[config.mk]
export PLATFORM = ihp-sg13g2
export DESIGN_NAME = aes_sbox_flat
export DESIGN_NICKNAME = d
export VERILOG_FILES = /design/src/rtl/aes_pkg.sv /design/src/rtl/aes_sbox_if.sv /design/src/rtl/aes_sbox_gf256_inv.sv /design/src/rtl/aes_sbox.sv /design/src/flat_wrapper.sv
export SDC_FILE = /design/constraint.sdc
export NUM_CORES = 1
export LEC_CHECK = 0
export ABC_AREA = 1
export BUFFER_PORTS_ARGS = -buffer_cell sg13g2_buf_2
export CELL_PAD_IN_SITES_DETAIL_PLACEMENT = 0
export CELL_PAD_IN_SITES_GLOBAL_PLACEMENT = 1
export CORE_MARGIN = 17
export CORE_UTILIZATION = 50
export CTS_BUF_LIST = sg13g2_buf_8
export CTS_CLUSTER_DIAMETER = 60
export CTS_CLUSTER_SIZE = 5
export DETAILED_ROUTE_END_ITERATION = 8
export PLACE_DENSITY = 0.84
export SLEW_MARGIN = 20
export SYNTH_ARGS = -nofsm -noshare
export SYNTH_HDL_FRONTEND = slang
export SYNTH_SLANG_ARGS = --single-unit
[constraint.sdc]
create_clock -name clk -period 9.7 [get_ports clk]
set_input_delay 0.97 -clock clk [delete_from_list [all_inputs] [get_ports clk]]
set_output_delay 0.97 -clock clk [all_outputs]
set_load 0.01 [all_outputs]
[src/rtl/aes_pkg.sv]
// Shared AES byte-level constants and GF(2^8) helpers used by the S-box
// datapath: field multiply plus the forward and inverse affine transforms.
package aes_pkg;

  typedef logic [7:0] byte_t;

  localparam byte_t AES_POLY      = 8'h1B;
  localparam byte_t SBOX_AFFINE_C = 8'h63;
  localparam byte_t INV_AFFINE_C  = 8'h05;

  // Shift-and-add multiply; reduction folds x^8 back in as AES_POLY.
  function automatic byte_t gf_mul(input byte_t a, input byte_t b);
    byte_t p;
    byte_t x;
    p = 8'h00;
    x = a;
    for (int i = 0; i < 8; i++) begin
      if (b[i]) p = p ^ x;
      x = x[7] ? ({x[6:0], 1'b0} ^ AES_POLY) : {x[6:0], 1'b0};
    end
    return p;
  endfunction

  function automatic byte_t gf_sq(input byte_t a);
    return gf_mul(a, a);
  endfunction

  // Bit i of {b[k-1:0], b[7:k]} is b[(i+k)%8], so each term is one rotation.
  function automatic byte_t affine(input byte_t b);
    return b
         ^ {b[3:0], b[7:4]}
         ^ {b[4:0], b[7:5]}
         ^ {b[5:0], b[7:6]}
         ^ {b[6:0], b[7]}
         ^ SBOX_AFFINE_C;
  endfunction

  function automatic byte_t inv_affine(input byte_t b);
    return {b[1:0], b[7:2]}
         ^ {b[4:0], b[7:5]}
         ^ {b[6:0], b[7]}
         ^ INV_AFFINE_C;
  endfunction

endpackage

[src/rtl/aes_sbox_if.sv]
// Byte-stream port bundle for one S-box lane: qualified input byte in,
// qualified substituted byte out.
interface aes_sbox_if;
  import aes_pkg::*;

  logic  in_valid;
  byte_t in;
  logic  out_valid;
  byte_t out;

  modport master (output in_valid, output in, input out_valid, input out);
  modport slave  (input in_valid, input in, output out_valid, output out);

endinterface

[src/rtl/aes_sbox_gf256_inv.sv]
// Combinational multiplicative inverse in GF(2^8) mod 0x11B, computed as
// a^254; zero maps to zero without a special case.
module gf256_inv
  import aes_pkg::*;
(
  input  byte_t a,
  output byte_t y
);

  byte_t a2, a4, a8, a16, a32, a64, a128;
  byte_t p0, p1, p2, p3, p4;

  // Repeated squaring gives a^(2^k); multiplying k=1..7 sums exponents to 254.
  assign a2   = gf_sq(a);
  assign a4   = gf_sq(a2);
  assign a8   = gf_sq(a4);
  assign a16  = gf_sq(a8);
  assign a32  = gf_sq(a16);
  assign a64  = gf_sq(a32);
  assign a128 = gf_sq(a64);

  assign p0 = gf_mul(a2, a4);
  assign p1 = gf_mul(a8, a16);
  assign p2 = gf_mul(a32, a64);
  assign p3 = gf_mul(p0, p1);
  assign p4 = gf_mul(p2, a128);
  assign y  = gf_mul(p3, p4);

endmodule

[src/rtl/aes_sbox.sv]
// Registered AES S-box lane: forward (Affine after Inv) or inverse
// (Inv after InvAffine) substitution with one-cycle latency.
module aes_sbox
  import aes_pkg::*;
#(
  parameter bit INVERSE = 1'b0
) (
  input logic        clk,
  input logic        rst_n,
  aes_sbox_if.slave  bus
);

  byte_t inv_in;
  byte_t inv_out;
  byte_t sub_byte;

  gf256_inv u_inv (
    .a (inv_in),
    .y (inv_out)
  );

  // The affine step sits before the inverse for decryption, after it for encryption.
  generate
    if (INVERSE) begin : g_inverse
      assign inv_in   = inv_affine(bus.in);
      assign sub_byte = inv_out;
    end else begin : g_forward
      assign inv_in   = bus.in;
      assign sub_byte = affine(inv_out);
    end
  endgenerate

  // out only loads on a qualified byte, so idle cycles hold the last result.
  always_ff @(posedge clk) begin
    if (!rst_n) begin
      bus.out       <= 8'h00;
      bus.out_valid <= 1'b0;
    end else begin
      bus.out_valid <= bus.in_valid;
      if (bus.in_valid) bus.out <= sub_byte;
    end
  end

endmodule

[src/flat_wrapper.sv]
// flat-port wrapper written by rule: the top's interface ports become plain ports
module aes_sbox_flat import aes_pkg::*;
#(
  parameter bit INVERSE = 1'b0
)
  (clk, rst_n, bus_in_valid, bus_in, bus_out_valid, bus_out);
  aes_sbox_if bus_i ();
  input logic clk;
  input logic rst_n;
  input wire logic [$bits(bus_i.in_valid)-1:0] bus_in_valid;
  input wire logic [$bits(bus_i.in)-1:0] bus_in;
  output wire logic [$bits(bus_i.out_valid)-1:0] bus_out_valid;
  output wire logic [$bits(bus_i.out)-1:0] bus_out;
  assign bus_i.in_valid = bus_in_valid;
  assign bus_i.in = bus_in;
  assign bus_out_valid = bus_i.out_valid;
  assign bus_out = bus_i.out;
  aes_sbox #(.INVERSE(INVERSE)) u_core (.clk(clk), .rst_n(rst_n), .bus(bus_i));
endmodule
[ihp-sg13g2_excerpts/config.mk]
# From ihp-sg13g2/config.mk (excerpt)
# A value set with ?= is a default, which the design's own settings replace.
export DONT_USE_CELLS += \
sg13g2_lgcp_1 \
sg13g2_sighold \
sg13g2_slgcp_1 \
sg13g2_dfrbp_2
export MIN_ROUTING_LAYER    ?= Metal2
export MAX_ROUTING_LAYER    ?= Metal5
[ihp-sg13g2_excerpts/tech.lef]
# From ihp-sg13g2/lef/sg13g2_tech.lef (excerpt)
LAYER Metal2
  TYPE ROUTING ;
  DIRECTION VERTICAL ;
  PITCH 0.48 ;
  WIDTH 0.20 ;
END Metal2
LAYER Metal3
  TYPE ROUTING ;
  DIRECTION HORIZONTAL ;
  PITCH 0.42 ;
  WIDTH 0.20 ;
END Metal3
LAYER Metal4
  TYPE ROUTING ;
  DIRECTION VERTICAL ;
  PITCH 0.48 ;
  WIDTH 0.20 ;
END Metal4
LAYER Metal5
  TYPE ROUTING ;
  DIRECTION HORIZONTAL ;
  PITCH 0.42 ;
  WIDTH 0.20 ;
END Metal5
# From ihp-sg13g2/lef/sg13g2_stdcell.lef (excerpt)
SITE CoreSite
  CLASS CORE ;
  SIZE 0.48 BY 3.78 ;
END CoreSite
[ihp-sg13g2_excerpts/setRC.tcl]
# From ihp-sg13g2/setRC.tcl (excerpt)
# Resistance in kohm and capacitance in pF, per um of wire. Final timing uses extracted values instead.
set_layer_rc -layer Metal2 -resistance 2.53519E-03 -capacitance 1.69121E-04
set_layer_rc -layer Metal3 -resistance 1.54329E-03 -capacitance 1.82832E-04
set_layer_rc -layer Metal4 -resistance 6.31424E-04 -capacitance 1.66454E-04
set_layer_rc -layer Metal5 -resistance 6.84051E-04 -capacitance 8.57431E-05
set_wire_rc -signal -resistance 2.07259E-03 -capacitance 1.73072E-04
set_wire_rc -clock -resistance 2.48603E-03 -capacitance 1.44812E-04
[ihp-sg13g2_excerpts/cells.lib]
/* Excerpt of the cell library that the flow read, with its values unchanged. It holds, for a
   selection of cell families, the type with the most total area after synthesis of run 1. It also
   covers part of the worst setup path after layout of run 1. Some of that path's arcs have their
   delay table, with only the index points near the path's slews and loads. Other cells, attributes
   and tables are omitted. */
/* ihp-sg13g2/lib/sg13g2_stdcell_typ_1p20V_25C.lib */
library (sg13g2_stdcell_typ_1p20V_25C) {
  delay_model : table_lookup;
  capacitive_load_unit (1,pf);
  leakage_power_unit : "1pW";
  time_unit : "1ns";
  voltage_unit : "1V";
  nom_temperature : 25;
  nom_voltage : 1.2;
  operating_conditions (sg13g2_stdcell_typ_1p20V_25C) {
    process : 1;
    temperature : 25;
    voltage : 1.2;
  }
  lu_table_template (TIMING_DELAY_7x7ds1) {
    variable_1 : input_net_transition;
    variable_2 : total_output_net_capacitance;
  }
  cell (sg13g2_a21oi_2) {
    area : 14.5152;
    pin (Y) {
      direction : "output";
      function : "!((A1*A2)+B1)";
      max_capacitance : 0.6;
      timing () {
        related_pin : "A1";
        timing_sense : negative_unate;
        timing_type : combinational;
        cell_fall (TIMING_DELAY_7x7ds1) {
          index_1 ("0.0186, 0.0966");
          index_2 ("0.001, 0.0468");
          values ( \
            "0.0360945, 0.133629", \
            "0.0637239, 0.17566" \
          );
        }
      }
    }
    pin (A1) {
      direction : "input";
      capacitance : 0.00581304;
    }
    pin (A2) {
      direction : "input";
      capacitance : 0.00608028;
    }
    pin (B1) {
      direction : "input";
      capacitance : 0.00564011;
    }
  }
  cell (sg13g2_inv_4) {
    area : 10.8864;
    pin (Y) {
      direction : "output";
      function : "!(A)";
      max_capacitance : 1.2;
      timing () {
        related_pin : "A";
        timing_sense : negative_unate;
        timing_type : combinational;
        cell_fall (TIMING_DELAY_7x7ds1) {
          index_1 ("0.0186, 0.0966");
          index_2 ("0.001, 0.0936");
          values ( \
            "0.0162646, 0.0721143", \
            "0.0319803, 0.117677" \
          );
        }
      }
    }
    pin (A) {
      direction : "input";
      capacitance : 0.0112211;
    }
  }
  cell (sg13g2_nand2_1) {
    area : 7.2576;
    cell_leakage_power : 81.2456;
    pin (Y) {
      direction : "output";
      function : "!(A*B)";
      max_capacitance : 0.3;
      timing () {
        related_pin : "A";
        timing_sense : negative_unate;
        timing_type : combinational;
        cell_rise (TIMING_DELAY_7x7ds1) {
          index_1 ("0.0186, 0.0966, 0.174");
          index_2 ("0.001, 0.0234");
          values ( \
            "0.022718, 0.0868603", \
            "0.0437056, 0.129513", \
            "0.0541793, 0.163308" \
          );
        }
      }
    }
    pin (A) {
      direction : "input";
      capacitance : 0.00288593;
    }
    pin (B) {
      direction : "input";
      capacitance : 0.00297812;
    }
  }
  cell (sg13g2_nor2_1) {
    area : 7.2576;
    cell_leakage_power : 82.9235;
    pin (Y) {
      direction : "output";
      function : "!(A+B)";
      max_capacitance : 0.3;
      timing () {
        related_pin : "B";
        timing_sense : negative_unate;
        timing_type : combinational;
        cell_rise (TIMING_DELAY_7x7ds1) {
          index_1 ("0.0186, 0.0966, 0.174");
          index_2 ("0.001, 0.0234");
          values ( \
            "0.0354437, 0.167884", \
            "0.0583183, 0.203188", \
            "0.0706742, 0.236449" \
          );
        }
      }
    }
    pin (A) {
      direction : "input";
      capacitance : 0.00304068;
    }
    pin (B) {
      direction : "input";
      capacitance : 0.00291906;
    }
  }
  cell (sg13g2_xnor2_1) {
    area : 14.5152;
    cell_leakage_power : 194.767;
    pin (Y) {
      direction : "output";
      function : "!(A^B)";
      max_capacitance : 0.3;
    }
    pin (A) {
      direction : "input";
      capacitance : 0.00562179;
    }
    pin (B) {
      direction : "input";
      capacitance : 0.00508831;
    }
  }
}
Yosys cells after proc, flatten, opt, wreduce, memory -nomap -nowiden --
Cells that the tools add are included.
Word-level totals: bits in registers 9, bits of input ports 11, output and inout bits 9, logic and storage cells 342
Cells by class: multiplexer cells 174, bitwise logic cells 166
Operators by type and width (number):
- 2-to-1 mux 8 bit | 104
- bitwise XOR 8 bit | 95
- 2-to-1 mux 5 bit | 70
- inverter 4 bit | 71

Logic depth before layout (Yosys ltp) --
Gate-level depths: netlist of run 1.
depth after elaboration 147, gate-level depth with buffers 109, depth with buffers taken out 98

By module --
Synthesis of run 1 repeated with hierarchy kept, for this count alone.
Second synthesis, totals: cell total of the unflattened synthesis 2487, area total of the unflattened synthesis 24080.7 um^2
By module, submodules not included:
- gf256_inv | instances 1, cells an instance 2379, area each 22801.5 um^2, sequential area each 0.0 um^2
- aes_sbox | instances 1, cells an instance 108, area each 1279.2 um^2, sequential area each 440.9 um^2

Worst setup path after synthesis of run 1 --
Ideal clock, no wire load.
kind input-to-reg, start point input port bus_in[7], end point register u_core.bus.out[0] (netlist name), setup time 0.118 ns, data arrival time 7.553 ns, required time 9.582 ns, path slack 2.029 ns, cell stages on the path 86, path buffers 15, cells stage by stage buf_16 > buf_16 > xnor2_1 > buf_8 > xnor2_1 > nand2_2 > nand2_2 > buf_8 > nor2_2 > nand2_2 > nand3_1 > nand2_2 > buf_8 > nand2_2 > nand2_2 > nand2_2 > nand2_1 > buf_8 > [... 50 more ...] > nand2_2 > xnor2_1 > nand2_1 > nand2_1 > nand2_2 > nand2_2 > buf_8 > nor2_1 > xnor2_1 > xor2_1 > xnor2_1 > nand3_1 > nand3_1 > buf_2 > nand3_1 > nand2_1 > nor2_2 > nor2_2
Between the ends: word-level cells in the longest chain between the ends 140, elaborated cells between the ends (all ways) 339, classes of those cells mux: 174; bitwise: 165
RTL lines:
- start, declared | line flat_wrapper.sv:11 | input wire logic [$bits(bus_i.in)-1:0] bus_in;
- 2-to-1 mux 5 bit / 2-to-1 mux 8 bit (equally long branches) | line aes_pkg.sv:19, aes_pkg.sv:18
- bitwise XOR 8 bit | line aes_pkg.sv:18 | if (b[i]) p = p ^ x;
- 2-to-1 mux 8 bit | line aes_pkg.sv:18
- bitwise XOR 8 bit | line aes_pkg.sv:18
- 2-to-1 mux 8 bit | line aes_pkg.sv:18
- bitwise XOR 8 bit | line aes_pkg.sv:18
- 2-to-1 mux 8 bit | line aes_pkg.sv:18
- bitwise XOR 8 bit | line aes_pkg.sv:18
- [... 124 more ...]
- 2-to-1 mux 8 bit | line aes_pkg.sv:18
- bitwise XOR 8 bit | line aes_pkg.sv:18
- 2-to-1 mux 8 bit * | line aes_pkg.sv:18
- bitwise XOR 8 bit | line aes_pkg.sv:31 | ^ {b[3:0], b[7:4]}
- bitwise XOR 8 bit | line aes_pkg.sv:32 | ^ {b[4:0], b[7:5]}
- bitwise XOR 8 bit | line aes_pkg.sv:33 | ^ {b[5:0], b[7:6]}
- bitwise XOR 8 bit * | line aes_pkg.sv:34 | ^ {b[6:0], b[7]}
- inverter 4 bit (no source line) *
Every way passes the cells marked *; elsewhere a longest branch is shown, timed or not. A chain may end at the register's enable or synchronous reset.

Final worst setup path of run 1 --
start point input port bus_in[3], end point register u_core.bus.out[2] (netlist name)
Between the ends: word-level cells in the longest chain between the ends 137, elaborated cells between the ends (all ways) 332, classes of those cells mux: 171; bitwise: 161
RTL lines (line):
- inverter 4 bit (no source line) / 2-to-1 mux 8 bit (equally long branches)
- 2-to-1 mux 5 bit / bitwise XOR 8 bit (equally long branches) | aes_pkg.sv:19, aes_pkg.sv:18
- bitwise XOR 8 bit / 2-to-1 mux 8 bit (equally long branches) | aes_pkg.sv:18
- 2-to-1 mux 8 bit / bitwise XOR 8 bit (equally long branches) | aes_pkg.sv:18
- bitwise XOR 8 bit / 2-to-1 mux 8 bit (equally long branches) | aes_pkg.sv:18
- 2-to-1 mux 8 bit / bitwise XOR 8 bit (equally long branches) | aes_pkg.sv:18
- bitwise XOR 8 bit / 2-to-1 mux 8 bit (equally long branches) | aes_pkg.sv:18
- 2-to-1 mux 8 bit / bitwise XOR 8 bit (equally long branches) | aes_pkg.sv:18
- [... 121 more ...]
- bitwise XOR 8 bit | aes_pkg.sv:18
- 2-to-1 mux 8 bit | aes_pkg.sv:18
- bitwise XOR 8 bit | aes_pkg.sv:18
- 2-to-1 mux 8 bit * | aes_pkg.sv:18
- bitwise XOR 8 bit | aes_pkg.sv:31
- bitwise XOR 8 bit | aes_pkg.sv:32
- bitwise XOR 8 bit | aes_pkg.sv:33
- bitwise XOR 8 bit * | aes_pkg.sv:34
Marked as above.

Cells and area after synthesis of run 1, for the excerpt's cell types --
Cells by type:
- nand2_1 | number 751, total area 5450.5 um^2
- xnor2_1 | number 360, total area 5225.5 um^2
- nor2_1 | number 216, total area 1567.6 um^2
- inv_4 | number 8, total area 87.1 um^2
- a21oi_2 | number 5, total area 72.6 um^2
- other types (26) | number 1138, total area 11931.3 um^2
- total | number 2478, total area 24334.6 um^2

Cell delays on the worst setup path of the routed design of run 1 --
Extracted parasitics: loads include the wires, and delays are computed at the effective capacitance, not at the whole load.
Launch: kind input-to-reg, arrival at the input port 0.9700 ns
Arcs:
- buf_2 | timing arc A -> X, edges rise -> rise, wire delay to the input 0.0001 ns, input slew 0.0001 ns, load 0.0398 pF, cell delay 0.1058 ns, output arrival 1.0759 ns
- buf_2 | timing arc A -> X, edges rise -> rise, wire delay to the input 0.0010 ns, input slew 0.0896 ns, load 0.0311 pF, cell delay 0.1366 ns, output arrival 1.2135 ns
- inv_4 | timing arc A -> Y, edges rise -> fall, wire delay to the input 0.0005 ns, input slew 0.0737 ns, load 0.0232 pF, cell delay 0.0456 ns, output arrival 1.2596 ns
- nand2_2 | timing arc B -> Y, edges fall -> rise, wire delay to the input 0.0004 ns, input slew 0.0320 ns, load 0.0110 pF, cell delay 0.0438 ns, output arrival 1.3038 ns
- nand2_2 | timing arc A -> Y, edges rise -> fall, wire delay to the input 0.0001 ns, input slew 0.0408 ns, load 0.0258 pF, cell delay 0.0912 ns, output arrival 1.3951 ns
- nand2_2 | timing arc A -> Y, edges fall -> rise, wire delay to the input 0.0003 ns, input slew 0.0883 ns, load 0.0145 pF, cell delay 0.0628 ns, output arrival 1.4582 ns
- nand2_2 | timing arc B -> Y, edges rise -> fall, wire delay to the input 0.0001 ns, input slew 0.0602 ns, load 0.0205 pF, cell delay 0.0915 ns, output arrival 1.5498 ns
- nand2_1 | timing arc A -> Y, edges fall -> rise, wire delay to the input 0.0003 ns, input slew 0.0803 ns, load 0.0100 pF, cell delay 0.0718 ns, output arrival 1.6219 ns
- nand2_2 | timing arc A -> Y, edges rise -> fall, wire delay to the input 0.0001 ns, input slew 0.0608 ns, load 0.0414 pF, cell delay 0.1370 ns, output arrival 1.7589 ns
- nor2_1 | timing arc B -> Y, edges fall -> rise, wire delay to the input 0.0003 ns, input slew 0.1366 ns, load 0.0134 pF, cell delay 0.1508 ns, output arrival 1.9099 ns
- inv_1 | timing arc A -> Y, edges rise -> fall, wire delay to the input 0.0001 ns, input slew 0.1396 ns, load 0.0038 pF, cell delay 0.0572 ns, output arrival 1.9672 ns
- nand3_1 | timing arc C -> Y, edges fall -> rise, wire delay to the input 0.0000 ns, input slew 0.0388 ns, load 0.0074 pF, cell delay 0.0587 ns, output arrival 2.0259 ns
- [... 58 more ...]
- nand2_1 | timing arc B -> Y, edges fall -> rise, wire delay to the input 0.0000 ns, input slew 0.0596 ns, load 0.0039 pF, cell delay 0.0495 ns, output arrival 7.6000 ns
- nand2_1 | timing arc B -> Y, edges rise -> fall, wire delay to the input 0.0000 ns, input slew 0.0367 ns, load 0.0301 pF, cell delay 0.1633 ns, output arrival 7.7634 ns
- inv_1 | timing arc A -> Y, edges fall -> rise, wire delay to the input 0.0010 ns, input slew 0.1766 ns, load 0.0239 pF, cell delay 0.1634 ns, output arrival 7.9278 ns
- nand2_1 | timing arc A -> Y, edges rise -> fall, wire delay to the input 0.0002 ns, input slew 0.1273 ns, load 0.0072 pF, cell delay 0.0914 ns, output arrival 8.0194 ns
- xnor2_1 | timing arc B -> Y, edges fall -> rise, wire delay to the input 0.0001 ns, input slew 0.0681 ns, load 0.0122 pF, cell delay 0.1339 ns, output arrival 8.1533 ns
- xnor2_1 | timing arc B -> Y, edges rise -> rise, wire delay to the input 0.0002 ns, input slew 0.1297 ns, load 0.0057 pF, cell delay 0.1240 ns, output arrival 8.2775 ns
- xnor2_1 | timing arc B -> Y, edges rise -> rise, wire delay to the input 0.0000 ns, input slew 0.0913 ns, load 0.0193 pF, cell delay 0.1878 ns, output arrival 8.4654 ns
- xnor2_1 | timing arc A -> Y, edges rise -> rise, wire delay to the input 0.0004 ns, input slew 0.1865 ns, load 0.0141 pF, cell delay 0.1884 ns, output arrival 8.6542 ns
- xnor2_1 | timing arc A -> Y, edges rise -> rise, wire delay to the input 0.0002 ns, input slew 0.1548 ns, load 0.0037 pF, cell delay 0.1282 ns, output arrival 8.7825 ns
- buf_2 | timing arc A -> X, edges rise -> rise, wire delay to the input 0.0000 ns, input slew 0.0726 ns, load 0.0176 pF, cell delay 0.1076 ns, output arrival 8.8901 ns
- xnor2_1 | timing arc B -> Y, edges rise -> rise, wire delay to the input 0.0001 ns, input slew 0.0473 ns, load 0.0072 pF, cell delay 0.0984 ns, output arrival 8.9886 ns
- a21oi_2 | timing arc A1 -> Y, edges rise -> fall, wire delay to the input 0.0001 ns, input slew 0.0892 ns, load 0.0040 pF, cell delay 0.0683 ns, output arrival 9.0570 ns
At the end point: data arrival time 9.0570 ns, required time 9.7071 ns, path slack 0.6501 ns

==> metrics, run 1 <==
outcome=complete, no violations; FF+latch count, synth=9; Placer Congestion=0.5251; routed wl Metal3=27010 um; worst r2r path cells=2; ranking of synthesized cells by area=nand2_1 (22%), xnor2_1 (21%), nand3_1 (14%); Routed Metal2 length=29890 um; mapped cell area=24330 um2; Hold Crit Endpoint=u_core.bus.out[3]$_SDFFE_PN0P_; Setup Crit Path Kind=input pin to register; Max Cap Viol=0; Worst R2R Start=u_core.bus.out[0]$_SDFFE_PN0P_; clock tree buffer depth=2; diodes inserted=0; cts hold-fix bufs=0; distinct cell type count after synthesis=31; placed cell count=2496; crit path launch type=input pin; ratio of cells with drive above 1 in the final layout=13.38%; Compound-Gate Fraction of Synth Area=2.430%; Reg area=440.9 um2; mux cell area share after synthesis=0%; clock slew at reported path FFs=0.03 ns; # DRC=0; first-pass GRT wire length=94930 um; Post-DP HPWL=52440 um; pins over their fanout limit=0; largest family of logic cells by synthesized area=simple AND/OR/NAND/NOR gates; tap cells=0; area grow syn2layout=-0.2611%; Worst Hold Launch=u_core.bus.out[3]$_SDFFE_PN0P_; WL Metal4=4931 um; CP max stage delay=0.19 ns; Hold WS=0.3259 ns; Skew-Pair Late Insertion Delay=0.13 ns; Worst Path Required=9.71 ns; Starting Density=51.26%; CTS H-tree depth=1; reg-to-reg endpoint=u_core.bus.out[0]$_SDFFE_PN0P_; initial antenna violation count=0; Reg2Reg Setup Slack=9.24 ns; ys flop type=dfrbpq_1; Final Instance Count excl. Fillers=2579; cell row count=57; vias in the first global route=14290; synth warn=1; xor/xnor share of the synthesized area=26.66%; cts bufs inserted=3; die height=254.6 um; number of detailed-route iterations in the first pass=4; Post-Route WL=61930 um; Placed Area=23370 um2; worst-path maximum fanout=8; global route overflow=0; Post-DRT Antenna Nets=0; proportion of netlist area held by the largest area contributor=22.40%; post-synthesis sequential area ratio=1.812%; Critical Path AT=9.06 ns; top post-synthesis cells by count=nand2_1 (751), nand3_1 (365), xnor2_1 (360); Avg Inst Size Synth=9.820 um2; Die ar.=64830 um2; core area=47470 um2; post-synthesis simple-gate area fraction=56.02%; cells after synthesis=2478; Die Span X=254.6 um; fmax=110.5 MHz; Final Hold Vio Count=0; Clock Skew=0 ns; # IOs=20; setup ws final=0.6501 ns; area of the multi-input gates=20780 um2; fin crit period=9.050 ns; Min-Delay Path Depth=2; clock sinks=9; Root Driver=buf_8; via/cell ratio=6.026; Worst slew margin=81.93%; slowest CP cell=xnor2_1; WL/cell=24.01 um; Slew Viols, Final=0; IO Port Bufs=19; Yosys top cell by area=nand2_1; crit end category=register; crit share post-route=93.30%; GRT Total Usage=12.23%; worst slew pin tran=0.4531 ns; Filler Cells Inserted=3160; Critical Path Most Common Cell=nand2_1; CTS tree=done; most numerous cell in the Yosys netlist=nand2_1; final setup fails=0; drt initial violations=1158; Final #Nets=2591; largest net degree at the start of global routing=9; Hold Crit Class=register to register; dpl ws=-0.2467 ns; vias=15540; fin area=24270 um2
[registers in the layout, indices dropped and copies added (netlist names)]
name / cells
u_core.bus.out_valid: 1
u_core.bus.out: 8
[worst max-delay path: cells and delay by family]
family | cells | cell delay, ns
AND/OR/NAND/NOR | 56 | 5.03
buffers and inverters | 14 | 1.54
XOR/XNOR | 10 | 1.39
AO/OA/AOI/OAI | 2 | 0.14
[worst max path at each step]
stage	start	to	slack (ns)	cells after the start
6_report	bus_in[3]	u_core.bus.out[2]$_SDFFE_PN0P_	0.65	82
5_1_grt	bus_in[7]	u_core.bus.out[5]$_SDFFE_PN0P_	-0.12	89
4_1_cts	bus_in[4]	u_core.bus.out[2]$_SDFFE_PN0P_	0.002	73
3_5_place_dp	bus_in[4]	u_core.bus.out[2]$_SDFFE_PN0P_	-0.25	72
3_3_place_gp	bus_in[4]	u_core.bus.out[2]$_SDFFE_PN0P_	-0.21	71
2_1_floorplan	bus_in[7]	u_core.bus.out[0]$_SDFFE_PN0P_	2.03	86
[final cells by class]
class                           count  area share [%]
Clock inverter                      1         0.02243
Inverter                          185           4.455
Multi-Input combinational cell   2153           85.62
Clock buffer                        3          0.2915
Timing Repair Buffer              219           7.528
Sequential cell                     9           1.817
Tie cell                            9          0.2691
[stage by stage]
step,util (%),setup TNS (ns)
6_report,51.13,0
3_5_place_dp,49.22,-1.506
5_1_grt,51.13,-0.8568
2_1_floorplan,-,0
4_1_cts,49.55,0
3_3_place_gp,49.22,-0.8805
[cell families after synthesis]
| group | count (synthesis) |
|---|---|
| compound gates | 61 |
| xor+xnor | 447 |
| buf+inv | 315 |
| other cells | 1 |
| simple gates | 1645 |
| flops | 9 |
[repair_timing]
action | in CTS | in global routing
gates resized for setup | 0 | 42
endpoints found under the hold margin | 0 | 0
endpoints found under the setup margin | 8 | 8
setup buffers | 8 | 71
pin swaps | 2 | 43
[layout by cell type, fill, tap and decap left out, drive strengths merged]
| cell | synthesis | routed |
|---|---|---|
| nor3 | 2 | 2 |
| xnor2 | 360 | 360 |
| nand3 | 365 | 365 |
| a22oi | 4 | 4 |
| nor2 | 240 | 240 |
| nand2 | 953 | 953 |
| dfrbpq | 9 | 9 |
| inv | 185 | 186 |
| nor2b | 14 | 14 |
| buf | 130 | 222 |
| a21oi | 34 | 34 |
| a21o | 1 | 1 |
| nand4 | 8 | 8 |
| or2 | 1 | 1 |
| nand2b | 58 | 58 |
| and2 | 2 | 2 |
| tiehi | 1 | 9 |
| o21ai | 22 | 22 |
| nand3b | 2 | 2 |
| xor2 | 87 | 87 |
[layer usage]
metal	GRT usage [%]	part of all wire, %	vias to the layer above
Metal1	-	-	7811
Metal2	30.38	48	7049
Metal3	19.22	44	675
Metal4	0.5190	8.0	6
Metal5	0	0.14	-
Power of run 1 is left out: the tool's default activity adds up to more than one toggle a clock period on the data nets, which glitch-free logic cannot reach.
==> run 2: changes to the inputs <==
- CORE_UTILIZATION: 50 -> 54
- PLACE_DENSITY: 0.84 -> 0.9
- clock period: 9.7 -> 11.3 ns (I/O delays scaled with it)
==> metrics, run 2 (synthesis results as in run 1) <==
number of detailed-route iterations in the first pass=5; commonest non-fill, non-tap cells in the layout=nand2_1 (747), nand3_1 (365), xnor2_1 (360), nor2_1 (216), nand2_2 (206); largest net degree at the start of global routing=9; commonest non-fill, non-tap cell in the layout=nand2_1; Skew-Pair Late Insertion Delay=0.12 ns; Final #Nets=2498; pins over their fanout limit=0; clock tree buffer depth=2; via/cell ratio=6.155; Post-Route WL=59220 um; Worst slew margin=78.37%; Reg area=440.9 um2; CTS H-tree depth=1; outcome=complete, no violations; Setup TNS=0 ns; Buffers & Inverters on Critical Path=17; Clock Skew=0 ns; Filler Cells Inserted=2828; Most flops, register=u_core.bus.out; first-pass GRT wire length=92200 um; Post-DRT Antenna Nets=0; # IOs=20; Post-DP HPWL=50190 um; Slew Viols, Final=0; Starting Density=55.30%; crit end category=register; clock sinks=9; # DRC=0; WL/cell=23.82 um; worst slew pin tran=0.5425 ns; Die ar.=60660 um2; fmax=96.73 MHz; Hold Crit Class=register to register; Crit. path cell count=82; worst r2r path cells=2; largest registers=u_core.bus.out x8, u_core.bus.out_valid x1; fin crit period=10.34 ns; area of the multi-input gates=20730 um2; initial antenna violation count=0; crit path launch type=input pin; Die Span X=246.3 um; cell row count=55; drt initial violations=1081; cell family with most CP delay=simple AND/OR/NAND/NOR gates; die height=246.3 um; GRT Total Usage=12.61%; CP max stage delay=0.40 ns; CTS tree=done; Largest register FFs=8; global route overflow=0; diodes inserted=0; cts bufs inserted=3; RSZ-0062 raised after global routing=no; Worst R2R Start=u_core.bus.out[0]$_SDFFE_PN0P_; crit share post-route=91.49%; Final Hold Vio Count=0; worst-path maximum fanout=8; vias=15300; Placer Congestion=0.5391; Root Driver=buf_8; Critical Path Most Common Cell=nand2_1; Max Cap Viol=0; slowest CP cell=xnor2_1; IO Port Bufs=19; ratio of cells with drive above 1 in the final layout=12.11%; tap cells=0; clock slew at reported path FFs=0.02 ns; vias in the first global route=14160; core area=44010 um2; Worst Hold Launch=u_core.bus.out[3]$_SDFFE_PN0P_; Setup Crit Path Kind=input pin to register; crit path launch=bus_in[7]; final setup fails=0; Min-Delay Path Depth=2; Worst Path Required=11.31 ns; area grow syn2layout=-3.803%; Critical Path AT=10.35 ns
[run 2: changes by cell type in the layout (fill, tap and decap cells not counted), sizes merged]
cell	previous run	this run
buf	222	129
[run 2: through the flow]
step           hold slack [ns]  instance area (um2)  worst slack, ns  util, %  cells
2_1_floorplan           0.3218                24390            3.469        -   2486
3_3_place_gp            0.3166                23080           0.3625    52.45   2459
3_5_place_dp            0.3209                23080           0.3354    52.45   2459
4_1_cts                 0.3289                23160           0.4644    52.62   2463
5_1_grt                 0.3465                23410          0.03516    53.19   2486
6_report                0.3263                23410           0.9621    53.19   2486
[run 2: path summary, 6_finish.rpt]
path	to	slack, ns
max reg2reg	u_core.bus.out[0]$_SDFFE_PN0P_	10.83
min	u_core.bus.out[3]$_SDFFE_PN0P_	0.33
min reg2reg	u_core.bus.out[3]$_SDFFE_PN0P_	0.33
max	u_core.bus.out[5]$_SDFFE_PN0P_	0.96
[run 2: repair_timing]
item / CTS / global route
gates resized for setup: 0 / 11
endpoints found under the setup margin: 0 / 8
hold buffers: 0 / 0
setup buffers: 0 / 23
[run 2: routing by layer]
metal / wire (um) / vias to the layer above / track usage, %
Metal1: - / 7625 / -
Metal2: 28480 / 6864 / 31.91
Metal4: 5925 / 10 / 1.190
Metal5: 57 / - / 0
Metal3: 24770 / 803 / 18.92
[run 2: cell type report]
| cell class | count | share of cell area, % |
|---|---|---|
| sequential | 9 | 1.883 |
| timing repair buffer | 126 | 4.348 |
| clock buffer | 3 | 0.3023 |
| inverter | 185 | 4.612 |
| clock inverter | 1 | 0.02325 |
| multi-input combinational | 2153 | 88.55 |
| tie | 9 | 0.2790 |
[run 2: tightest hold or removal path, delay by kind of cell, from the launching register on]
family         cells  cell delay, ns
flip-flops         1            0.18
AO/OA/AOI/OAI      2            0.12
Power of run 2 is left out for the same reason.
==> run 3: changes to the inputs <==
- CELL_PAD_IN_SITES_DETAIL_PLACEMENT: 0 -> unset
- CELL_PAD_IN_SITES_GLOBAL_PLACEMENT: 1 -> unset
- CORE_UTILIZATION: 54 -> 55
- CTS_CLUSTER_SIZE: 5 -> 6
- PLACE_DENSITY: 0.9 -> 0.7
==> metrics, run 3 (synthesis results as in run 1) <==
outcome=complete, no violations; Post-DP HPWL=50010 um; RSZ-0062 raised after global routing=no; Placed Area=23070 um2; CTS H-tree depth=1; die height=244.3 um; Hold Crit Endpoint=u_core.bus.out[3]$_SDFFE_PN0P_; Die Span X=244.3 um; slowest CP cell=buf_1; Largest register FFs=8; Starting Density=55.80%; clock slew at reported path FFs=0.02 ns; worst-path maximum fanout=8; Critical Path AT=10.40 ns; Most flops, register=u_core.bus.out; GRT Metal4 Usage=1.033%; Die ar.=59700 um2; reg-to-reg endpoint=u_core.bus.out[0]$_SDFFE_PN0P_; Metal2 Resource Use GR=32.51%; via/cell ratio=6.143; largest registers=u_core.bus.out x8, u_core.bus.out_valid x1; Placer Congestion=0.6123; GRT Total Usage=12.90%; worst slew pin tran=0.5410 ns; commonest non-fill, non-tap cells in the layout=nand2_1 (748), nand3_1 (365), xnor2_1 (360), nor2_1 (216), nand2_2 (205); Worst R2R Start=u_core.bus.out[0]$_SDFFE_PN0P_; cell row count=55; crit share post-route=92.05%; cts bufs inserted=3; first-pass GRT wire length=91670 um; Min-Delay Path Depth=2; core area=43610 um2; CTS tree=done; grt Metal3 use=19.50%; global route overflow=0; drt initial violations=1127; Post-DRT Antenna Nets=0; Clock Skew=0 ns; fin crit period=10.40 ns; pins over their fanout limit=0; Most Crowded Layer GR=Metal2; # IOs=20; tap cells=0; Worst Path Required=11.30 ns; worst r2r path cells=2; WL/cell=23.76 um; clock tree buffer depth=2; Slew Viols, Final=0; crit path launch type=input pin; ratio of cells with drive above 1 in the final layout=11.72%; IO Port Bufs=19; Layout Utilization=53.49%; CP max stage delay=0.22 ns; fin area=23330 um2; Filler Cells Inserted=2797; initial antenna violation count=0; Setup TNS=0 ns; commonest non-fill, non-tap cell in the layout=nand2_1; Root Driver=buf_8; Setup Crit Path Kind=input pin to register; number of detailed-route iterations in the first pass=5; clock sinks=9; Worst slew margin=78.43%; crit end category=register; Reg2Reg Setup Slack=10.84 ns; Hold Crit Class=register to register; fmax=96.14 MHz; area grow syn2layout=-4.146%; diodes inserted=0; vias=15250; Max Cap Viol=0; Worst Hold Launch=u_core.bus.out[3]$_SDFFE_PN0P_; final setup fails=0; Final #Nets=2495; largest net degree at the start of global routing=9; vias in the first global route=14110; Post-Route WL=59000 um; Skew-Pair Late Insertion Delay=0.12 ns; Final Hold Vio Count=0; # DRC=0; Hold WS=0.3218 ns
-- run 3: cell count changes in the layout (fill, tap and decap cells not counted), sizes merged --
cell | previous run | this run
buf | 129 | 126
-- run 3: layer usage --
layer / routed length, um / share of wire, %
Metal2: 28410 / 48
Metal3: 24700 / 42
Metal4: 5755 / 9.8
Metal5: 134 / 0.23
-- run 3: final cells by class --
type                            count  area (um2)  area share [%]
Clock buffer                        3       70.76          0.3034
Timing Repair Buffer              123       939.9           4.029
Tie cell                            9       65.32          0.2800
Sequential cell                     9       440.9           1.890
Multi-Input combinational cell   2153       20720           88.84
Clock inverter                      1       5.443         0.02334
Inverter                          185        1081           4.636
-- run 3: how the worst max path moves through the flow --
stage | from | endpoint | slack (ns) | cells after the start
2_1_floorplan | bus_in[7] | u_core.bus.out[0]$_SDFFE_PN0P_ | 3.47 | 86
3_3_place_gp | bus_in[1] | u_core.bus.out[7]$_SDFFE_PN0P_ | 0.86 | 72
3_5_place_dp | bus_in[6] | u_core.bus.out[6]$_SDFFE_PN0P_ | 0.65 | 68
4_1_cts | bus_in[6] | u_core.bus.out[6]$_SDFFE_PN0P_ | 0.76 | 68
5_1_grt | bus_in[6] | u_core.bus.out[2]$_SDFFE_PN0P_ | 0.02 | 79
6_report | bus_in[1] | u_core.bus.out[2]$_SDFFE_PN0P_ | 0.90 | 77
-- run 3: repair_timing --
| item | CTS | global route |
|---|---|---|
| setup buffers | 0 | 21 |
| hold buffers | 0 | 0 |
| gates resized for setup | 0 | 4 |
| endpoints found under the setup margin | 0 | 8 |
-- run 3: stage by stage --
| step | std cells | worst slack [ns] |
|---|---|---|
| after floorplan | 2486 | 3.469 |
| after global routing | 2483 | 0.02258 |
| final | 2483 | 0.8985 |
| after CTS | 2462 | 0.7552 |
| after detailed placement | 2458 | 0.6524 |
| after global placement | 2458 | 0.8562 |
-- run 3: critical path, delay by kind of cell --
kind                   cells  cell delay [ns]
AND/OR/NAND/NOR           49             5.10
AO/OA/AOI/OAI              1             0.08
XOR/XNOR                  15             2.19
buffers and inverters     12             1.90
Power of run 3 is left out for the same reason.
